This run uses the IHP SG13G2 PDK with a modified .lib file. The gates' delay, capacitance and power values were changed, so the results differ from those of the original IHP SG13G2. The other PDK files (.lef, .gds, wire RC) are unchanged.

File: config.mk
export PLATFORM = ihp-sg13g2
export DESIGN_NAME = mux_16x8_to_16
export DESIGN_NICKNAME = d
export VERILOG_FILES = /design/src/rtl/lc3_pkg.sv /design/src/rtl/mux8_comb.sv /design/src/rtl/mux_16x8_to_16.sv
export SDC_FILE = /design/constraint.sdc
export NUM_CORES = 1
export LEC_CHECK = 0
export BUFFER_PORTS_ARGS = -buffer_cell sg13g2_buf_4
export CAP_MARGIN = 25
export CORE_UTILIZATION = 40
export CTS_CLUSTER_DIAMETER = 100
export DETAILED_ROUTE_END_ITERATION = 8
export HOLD_SLACK_MARGIN = 0.03
export LIB_FILES = /design/modified/sg13g2_stdcell_typ_1p20V_25C.lib
export PLACE_DENSITY_LB_ADDON = 0.1
export SYNTH_ARGS = -nofsm -noshare
export SYNTH_HDL_FRONTEND = slang
export SYNTH_SLANG_ARGS = --single-unit
File: constraint.sdc
create_clock -name clk -period 1.2 [get_ports clk]
set_input_delay 0.24 -clock clk [delete_from_list [all_inputs] [get_ports clk]]
set_output_delay 0.24 -clock clk [all_outputs]
set_load 0.005 [all_outputs]
File: src/rtl/lc3_pkg.sv
// lc3_pkg: shared LC-3 datapath widths and word type
package lc3_pkg;
  localparam int WORD_W = 16;
  localparam int MUX8_SEL_W = 3;
  typedef logic [WORD_W-1:0] word_t;
endpackage

File: src/rtl/mux8_comb.sv
// mux8_comb: combinational 8-way word selector
module mux8_comb
  import lc3_pkg::*;
(
  input  logic [MUX8_SEL_W-1:0] select,
  input  word_t                 in_0,
  input  word_t                 in_1,
  input  word_t                 in_2,
  input  word_t                 in_3,
  input  word_t                 in_4,
  input  word_t                 in_5,
  input  word_t                 in_6,
  input  word_t                 in_7,
  output word_t                 word
);
  word_t words [8];
  assign words = '{in_0, in_1, in_2, in_3, in_4, in_5, in_6, in_7};
  assign word = words[select];
endmodule

File: src/rtl/mux_16x8_to_16.sv
// mux_16x8_to_16: registered 8-way 16-bit word selector with sync active-low reset
module mux_16x8_to_16
  import lc3_pkg::*;
(
  input  logic                  clk,
  input  logic                  rst_n,
  input  logic [MUX8_SEL_W-1:0] select,
  input  logic [WORD_W-1:0]     in_0,
  input  logic [WORD_W-1:0]     in_1,
  input  logic [WORD_W-1:0]     in_2,
  input  logic [WORD_W-1:0]     in_3,
  input  logic [WORD_W-1:0]     in_4,
  input  logic [WORD_W-1:0]     in_5,
  input  logic [WORD_W-1:0]     in_6,
  input  logic [WORD_W-1:0]     in_7,
  output logic [WORD_W-1:0]     out
);
  word_t sel_word;
  mux8_comb u_mux (
    .select(select),
    .in_0(in_0),
    .in_1(in_1),
    .in_2(in_2),
    .in_3(in_3),
    .in_4(in_4),
    .in_5(in_5),
    .in_6(in_6),
    .in_7(in_7),
    .word(sel_word)
  );
  always_ff @(posedge clk)
    out <= !rst_n ? '0 : sel_word;
endmodule

File: ihp-sg13g2_excerpts/config.mk
# Some lines of ihp-sg13g2/config.mk
# The design's config.mk overrides what is set with ?=.
export DONT_USE_CELLS += \
sg13g2_lgcp_1 \
sg13g2_sighold \
sg13g2_slgcp_1 \
sg13g2_dfrbp_2
export MIN_ROUTING_LAYER    ?= Metal2
export MAX_ROUTING_LAYER    ?= Metal5
File: ihp-sg13g2_excerpts/tech.lef
# Some lines of ihp-sg13g2/lef/sg13g2_tech.lef
LAYER Metal1
  TYPE ROUTING ;
  DIRECTION HORIZONTAL ;
  PITCH 0.42 ;
  WIDTH 0.16 ;
END Metal1
LAYER Metal2
  TYPE ROUTING ;
  DIRECTION VERTICAL ;
  PITCH 0.48 ;
  WIDTH 0.20 ;
END Metal2
LAYER Metal3
  TYPE ROUTING ;
  DIRECTION HORIZONTAL ;
  PITCH 0.42 ;
  WIDTH 0.20 ;
END Metal3
LAYER Metal4
  TYPE ROUTING ;
  DIRECTION VERTICAL ;
  PITCH 0.48 ;
  WIDTH 0.20 ;
END Metal4
LAYER Metal5
  TYPE ROUTING ;
  DIRECTION HORIZONTAL ;
  PITCH 0.42 ;
  WIDTH 0.20 ;
END Metal5
# Some lines of ihp-sg13g2/lef/sg13g2_stdcell.lef
SITE CoreSite
  CLASS CORE ;
  SIZE 0.48 BY 3.78 ;
END CoreSite
File: ihp-sg13g2_excerpts/setRC.tcl
# Some lines of ihp-sg13g2/setRC.tcl
# kohm/um and pF/um, for estimates until the routed wires are extracted.
set_layer_rc -layer Metal2 -resistance 2.53519E-03 -capacitance 1.69121E-04
set_layer_rc -layer Metal3 -resistance 1.54329E-03 -capacitance 1.82832E-04
set_layer_rc -layer Metal4 -resistance 6.31424E-04 -capacitance 1.66454E-04
set_layer_rc -layer Metal5 -resistance 6.84051E-04 -capacitance 8.57431E-05
set_wire_rc -signal -resistance 2.07259E-03 -capacitance 1.73072E-04
set_wire_rc -clock -resistance 2.48603E-03 -capacitance 1.44812E-04
File: ihp-sg13g2_excerpts/modified/cells.lib
/* modified .lib: these are not the original PDK's values */
/* Excerpt of the modified library that the flow read. It holds, for a selection of cell families,
   the type with the most instances after synthesis. It also covers part of the worst setup path
   after layout. Some of that path's arcs have their delay table, with only the index points near
   the path's slews and loads. Of an arc's conditions, only those that set its delay on the path are
   kept. Further tables are examples, with their first few index points only. Everything else is
   left out. */
/* /design/modified/sg13g2_stdcell_typ_1p20V_25C.lib (modified) */
library (sg13g2_stdcell_typ_1p20V_25C) {
  delay_model : table_lookup;
  capacitive_load_unit (1,pf);
  leakage_power_unit : "1pW";
  time_unit : "1ns";
  voltage_unit : "1V";
  input_threshold_pct_fall : 50;
  input_threshold_pct_rise : 50;
  nom_voltage : 1.2;
  output_threshold_pct_fall : 50;
  output_threshold_pct_rise : 50;
  slew_lower_threshold_pct_fall : 20;
  slew_lower_threshold_pct_rise : 20;
  slew_upper_threshold_pct_fall : 80;
  slew_upper_threshold_pct_rise : 80;
  power_lut_template (POWER_7x7ds1) {
    variable_1 : input_transition_time;
    variable_2 : total_output_net_capacitance;
  }
  lu_table_template (TIMING_DELAY_7x7ds1) {
    variable_1 : input_net_transition;
    variable_2 : total_output_net_capacitance;
  }
  power_lut_template (passive_POWER_7x1ds1) {
    variable_1 : input_transition_time;
  }
  cell (sg13g2_and2_1) {
    area : 9.072;
    cell_leakage_power : 46.7874;
    pin (X) {
      direction : "output";
      function : "(A*B)";
      max_capacitance : 0.3;
      timing () {
        related_pin : "B";
        timing_sense : positive_unate;
        timing_type : combinational;
        cell_fall (TIMING_DELAY_7x7ds1) {
          index_1 ("0.0186, 0.0966");
          index_2 ("0.001, 0.0234, 0.039");
          values ( \
            "0.0626737, 0.120324, 0.156078", \
            "0.0993132, 0.158117, 0.194018" \
          );
        }
      }
      internal_power () {
        related_pin : "B";
        rise_power (POWER_7x7ds1) {
          index_1 ("0.0186, 0.0966");
          index_2 ("0.001, 0.0234");
          values ( \
            "0.00762843, 0.00802133", \
            "0.00738776, 0.00773947" \
          );
        }
      }
    }
    pin (A) {
      direction : "input";
      capacitance : 0.00223745;
      rise_capacitance : 0.00223905;
      fall_capacitance : 0.00223585;
    }
    pin (B) {
      direction : "input";
      capacitance : 0.00223179;
      rise_capacitance : 0.00227876;
      fall_capacitance : 0.00218481;
    }
  }
  cell (sg13g2_buf_1) {
    area : 7.2576;
    pin (X) {
      direction : "output";
      function : "A";
      max_capacitance : 0.3;
      timing () {
        related_pin : "A";
        timing_sense : positive_unate;
        timing_type : combinational;
        cell_rise (TIMING_DELAY_7x7ds1) {
          index_1 ("0.0186, 0.0966, 0.174");
          index_2 ("0.039, 0.0648");
          values ( \
            "0.179547, 0.260825", \
            "0.217949, 0.2991", \
            "0.242208, 0.323495" \
          );
        }
      }
    }
    pin (A) {
      direction : "input";
      capacitance : 0.00224076;
      rise_capacitance : 0.0022698;
      fall_capacitance : 0.00221171;
    }
  }
  cell (sg13g2_buf_2) {
    area : 9.072;
    cell_leakage_power : 76.2489;
    pin (X) {
      direction : "output";
      function : "A";
      max_capacitance : 0.6;
    }
    pin (A) {
      direction : "input";
      capacitance : 0.00259307;
      rise_capacitance : 0.00263637;
      fall_capacitance : 0.00254976;
    }
  }
  cell (sg13g2_buf_4) {
    area : 14.5152;
    pin (X) {
      direction : "output";
      function : "A";
      max_capacitance : 1.2;
      timing () {
        related_pin : "A";
        timing_sense : positive_unate;
        timing_type : combinational;
        cell_rise (TIMING_DELAY_7x7ds1) {
          index_1 ("0.0186, 0.0966, 0.174");
          index_2 ("0.001, 0.0936, 0.156");
          values ( \
            "0.0800749, 0.165513, 0.215258", \
            "0.127195, 0.21397, 0.263456", \
            "0.160538, 0.250107, 0.299403" \
          );
        }
      }
    }
    pin (A) {
      direction : "input";
      capacitance : 0.00366513;
      rise_capacitance : 0.00382061;
      fall_capacitance : 0.00350966;
    }
  }
  cell (sg13g2_dfrbpq_1) {
    area : 48.9888;
    cell_leakage_power : 173.575;
    pin (Q) {
      direction : "output";
      function : "IQ";
      max_capacitance : 0.3;
      timing () {
        related_pin : "CLK";
        timing_sense : non_unate;
        timing_type : rising_edge;
        cell_rise (TIMING_DELAY_7x7ds1) {
          index_1 ("0.0186, 0.0966");
          index_2 ("0.001, 0.0234");
          values ( \
            "0.212584, 0.301316", \
            "0.263681, 0.353195" \
          );
        }
      }
    }
    pin (CLK) {
      direction : "input";
      capacitance : 0.00290816;
      rise_capacitance : 0.00311782;
      fall_capacitance : 0.00266357;
      internal_power () {
        rise_power (passive_POWER_7x1ds1) {
          index_1 ("0.0186, 0.0966");
          values ( \
            "0.019111, 0.0184427" \
          );
        }
      }
    }
    pin (D) {
      direction : "input";
      capacitance : 0.0014906;
      rise_capacitance : 0.00148001;
      fall_capacitance : 0.00150121;
    }
    pin (RESET_B) {
      direction : "input";
      capacitance : 0.00534099;
      rise_capacitance : 0.00535142;
      fall_capacitance : 0.0053323;
    }
    ff (IQ,IQN) {
      clear : "RESET_B'";
      clocked_on : "CLK";
      next_state : "D";
    }
  }
  cell (sg13g2_mux2_1) {
    area : 18.144;
    pin (X) {
      direction : "output";
      function : "(!S*A0)+(S*A1)";
      max_capacitance : 0.3;
      timing () {
        related_pin : "A0";
        timing_sense : positive_unate;
        timing_type : combinational;
        cell_fall (TIMING_DELAY_7x7ds1) {
          index_1 ("0.0186, 0.0966, 0.174");
          index_2 ("0.001, 0.0234");
          values ( \
            "0.0874669, 0.154454", \
            "0.115905, 0.183874", \
            "0.137449, 0.207459" \
          );
        }
      }
    }
    pin (A0) {
      direction : "input";
      capacitance : 0.00219663;
      rise_capacitance : 0.00223018;
      fall_capacitance : 0.00216308;
    }
    pin (A1) {
      direction : "input";
      capacitance : 0.00227884;
      rise_capacitance : 0.00231225;
      fall_capacitance : 0.00224543;
    }
    pin (S) {
      direction : "input";
      capacitance : 0.00398974;
      rise_capacitance : 0.00402631;
      fall_capacitance : 0.00395318;
    }
  }
  cell (sg13g2_mux4_1) {
    area : 38.1024;
    cell_leakage_power : 204.589;
    pin (X) {
      direction : "output";
      function : "(A0*(!S0*!S1))+(A1*(S0*!S1))+(A2*(!S0*S1))+(A3*(S0*S1))";
      max_capacitance : 0.3;
      timing () {
        related_pin : "S1";
        timing_sense : negative_unate;
        timing_type : combinational;
        when : "(A1 * !A3 * S0)";
        cell_fall (TIMING_DELAY_7x7ds1) {
          index_1 ("0.0966, 0.174, 0.3294");
          index_2 ("0.001, 0.0234");
          values ( \
            "0.127428, 0.19851", \
            "0.147319, 0.217655", \
            "0.17411, 0.244504" \
          );
        }
      }
      internal_power () {
        related_pin : "S1";
        rise_power (POWER_7x7ds1) {
          index_1 ("0.0186, 0.0966, 0.174");
          index_2 ("0.001, 0.0234, 0.039");
          values ( \
            "0.00974178, 0.0101337, 0.0101936", \
            "0.0101261, 0.0106009, 0.0106321", \
            "0.0104824, 0.0108415, 0.0109358" \
          );
        }
      }
    }
    pin (A0) {
      direction : "input";
      capacitance : 0.0021981;
      rise_capacitance : 0.00223245;
      fall_capacitance : 0.00216375;
    }
    pin (A1) {
      direction : "input";
      capacitance : 0.00218019;
      rise_capacitance : 0.00221243;
      fall_capacitance : 0.00214796;
    }
    pin (A2) {
      direction : "input";
      capacitance : 0.00219703;
      rise_capacitance : 0.00223001;
      fall_capacitance : 0.00216405;
    }
    pin (A3) {
      direction : "input";
      capacitance : 0.00224582;
      rise_capacitance : 0.00227788;
      fall_capacitance : 0.00221375;
    }
    pin (S0) {
      direction : "input";
      capacitance : 0.00651654;
      rise_capacitance : 0.00776622;
      fall_capacitance : 0.00526685;
    }
    pin (S1) {
      direction : "input";
      capacitance : 0.00396426;
      rise_capacitance : 0.00400791;
      fall_capacitance : 0.00392061;
    }
  }
  cell (sg13g2_tiehi) {
    area : 7.2576;
    cell_leakage_power : 22.6458;
    pin (L_HI) {
      direction : "output";
      function : "1";
    }
  }
}
(results with the modified .lib)
[Use of the excerpt's cells after synthesis]
Cells by type
  mux4_1: count 32, area of all instances 1219.3 µm²
  dfrbpq_1: count 16, area of all instances 783.8 µm²
  mux2_1: count 16, area of all instances 290.3 µm²
  and2_1: count 16, area of all instances 145.2 µm²
  buf_2: count 5, area of all instances 45.4 µm²
  buf_1: count 1, area of all instances 7.3 µm²
  tiehi: count 1, area of all instances 7.3 µm²
  other types (2): count 5, area of all instances 205.0 µm²
  all cells: count 92, area of all instances 2703.5 µm²

[Worst setup path after layout, arc by arc]
With extracted wires. A load is pins plus wire; the timer also models wire resistance, so a delay can differ from the table's value at that load.
Launch
  path type: in2reg
  input arrival: 0.2400 ns
Arc by arc
  buf_4: arc A->X, transitions rise->rise, input wire delay 0.0001 ns, input slew 0.0001 ns, fanout 8, load 0.0380 pF, cell delay 0.1025 ns
  buf_1: arc A->X, transitions rise->rise, input wire delay 0.0006 ns, input slew 0.0588 ns, fanout 8, load 0.0491 pF, cell delay 0.2307 ns
  mux4_1: arc S1->X, transitions rise->fall, input wire delay 0.0006 ns, input slew 0.2313 ns, fanout 1, load 0.0052 pF, cell delay 0.1704 ns
  mux2_1: arc A0->X, transitions fall->fall, input wire delay 0.0001 ns, input slew 0.0411 ns, fanout 1, load 0.0042 pF, cell delay 0.1054 ns
  and2_1: arc B->X, transitions fall->fall, input wire delay 0.0000 ns, input slew 0.0344 ns, fanout 1, load 0.0028 pF, cell delay 0.0748 ns
At the end point
  data arrival time: 0.9252 ns
  data required time: 1.2555 ns
  slack: 0.3303 ns

(results with the modified .lib)
==> impl_metrics.toml <==
[setup_path]
critical-path-top-delay-family = "buffers and inverters"
crit_chain = "buf_4, buf_1, mux4_1, mux2_1, and2_1"
cpMaxStageDelayCell = "buf_1"
worstPathMaxFanout = 8
worst-path-buf-inv = 2
critical_path_required_ns = 1.26
crit_arrival_ns = 0.93
endpoint_kind = "register"
worst-setup-path-type = "in -> reg"
cp_slowest_stage_delay_ns = 0.23
start_kind = "input port"
cp-startpoint = "select[1]"
worst-path-stages = 5

[sta]
rsz0062_at_grt = "false"
period_share_pct = 72.47
maxSlewViolCount = 0
finalHoldViolCount = 0
drv_fanout = 0
max_freq_mhz = 1150
finalSetupViolCount = 0
worst_pin_slew_ns = 0.2314
slew_headroom_pct = 90.77
fin_crit_ns = 0.8697
tns_ns = 0

[floorplanning]
fp.dieH_um = 117.2
die_area_mm2 = 0.01374
ioPinCount = 149
start_util_pct = 41.74
core_mm2 = 0.006477
taps = 0
die_w_um = 117.2
rows = 21

[place]
globalplace.congestion = 0.6248
portBuffers = 148
hpwl_mm = 8.326

[clock_network]
cts_resized = 0
cts_tree = "done"
root_buffer = "buf_4"
htree_levels = 2
postCtsSetupRepairBufs = 0
numCtsBuffers = 5
cts_buffer_depth = 2
clock-sinks = 16
path_clk_slew_ns = 0.04
ctsHoldBuffers = 0

[pwr]
leakagePower_nw = 60.16
irDropWorstVdd_mv = 2.904
power_density_mw_per_mm2 = 446.0

[grt]
grt_pass1_wl_mm = 13.35
antenna_found_initial = 0
grt-ovfl-total = 0
grt_max_degree = 9
gr-usage-all-layers_pct = 9.153
grt_pass1_vias = 1626

[synthesis]
yosysTopAreaCellShare_pct = 45.10
synth_top_area_cell = "mux4_1"
ys_top_cells_by_area = "mux4_1 (45%), dfrbpq_1 (29%), mux2_1 (11%)"
synthCells = 92
ys.flop_type = "dfrbpq_1"
synth_area_mm2 = 0.002703
ys_warn_count = 1
synth_area_per_cell_um2 = 29.39
synth_cell_type_count = 9
yosysMostFrequentCell = "mux4_1"
synth_seq_cells = 16
yosys-top-cells-count = "mux4_1 (32), and2_1 (16), dfrbpq_1 (16), mux2_1 (16), buf_2 (5)"
yosysSeqAreaShare_pct = 28.99

[layout]
largest-register = "out"
final_layout_size_suffix_gt1_share_pct = 60.46
fin_util_pct = 76.58
largest_registers = "out: 16 flops"
syn_to_final_growth_pct = 83.49
nets = 398
largest_register_ffs = 16
antenna_cells = 0

[drt]
dr.pass1.iters = 3
finalWirelength_mm = 9.019
route.detailed.drc = 0
vias_per_cell = 5.122
wl_per_cell_um = 34.29
vias = 1347
final_antenna_net_count = 0
drt_iter0_drc = 38

[job]
drv_cap = 0

[min_path]
min_path_type = "in -> reg"
hp-start = "rst_n"
worstHoldPathCells = 2

[run_status]
status = "finished, final reports clean"
power breakdown:
part,switching [W],internal (W),total (W)
Sequential,0.00000981,0.00134,0.00135
Clock,0.000120,0.000145,0.000265
Combinational,0.000130,0.000467,0.000598
Total,0.000260,0.00195,0.00221
final timing paths:
check | slack (ns) | to
hold / removal | 0.22 | out[12]
setup / recovery | 0.33 | out[13]
logic make-up (layout without fill, tap and decap cells):
logic type,after synthesis,after routing,synth area share [%]
buffers and inverters,11,167,9.530
flip-flops,16,16,28.99
multiplexers,48,48,55.84
other,1,16,0.2685
AND/OR/NAND/NOR,16,16,5.369
cells in the final DEF (no fill, tap or decap):
cell type	netlist	routed
buf_8	1	5
buf_1	1	8
buf_4	0	153
dfrbpq_1	16	16
buf_2	5	1
mux2_1	16	16
and2_1	16	16
mux4_1	32	32
tiehi	1	16
area by class of cell:
type	count	area, um2
clock buffers	5	72.58
fillers	280	1517
multi-input cells	64	1655
flip-flops and latches	16	783.8
tie cells	16	116.1
repair buffers	162	2333
per-layer routing:
layer | vias up | wire length, um | track usage (%)
Metal1 | 755 | - | -
Metal2 | 588 | 4984 | 23.57
Metal3 | 4 | 3941 | 13.94
Metal4 | 0 | 94 | 0.4171
Metal5 | - | 0 | 0
per-stage QoR:
stage / setup slack (ns) / area, um2 / std cells / power, W / hold slack (ns)
floorplan: 0.2904 / 2812 / 107 / 0.001664 / 0.3413
global placement: 0.1319 / 4888 / 258 / 0.001952 / 0.4350
detailed placement: 0.1103 / 4888 / 258 / 0.001966 / 0.4384
CTS: 0.3352 / 4961 / 263 / 0.002225 / 0.2153
global route: 0.2847 / 4961 / 263 / 0.002276 / 0.2186
finish: 0.3303 / 4961 / 263 / 0.002212 / 0.2186
(Power assumes the default switching activity.)
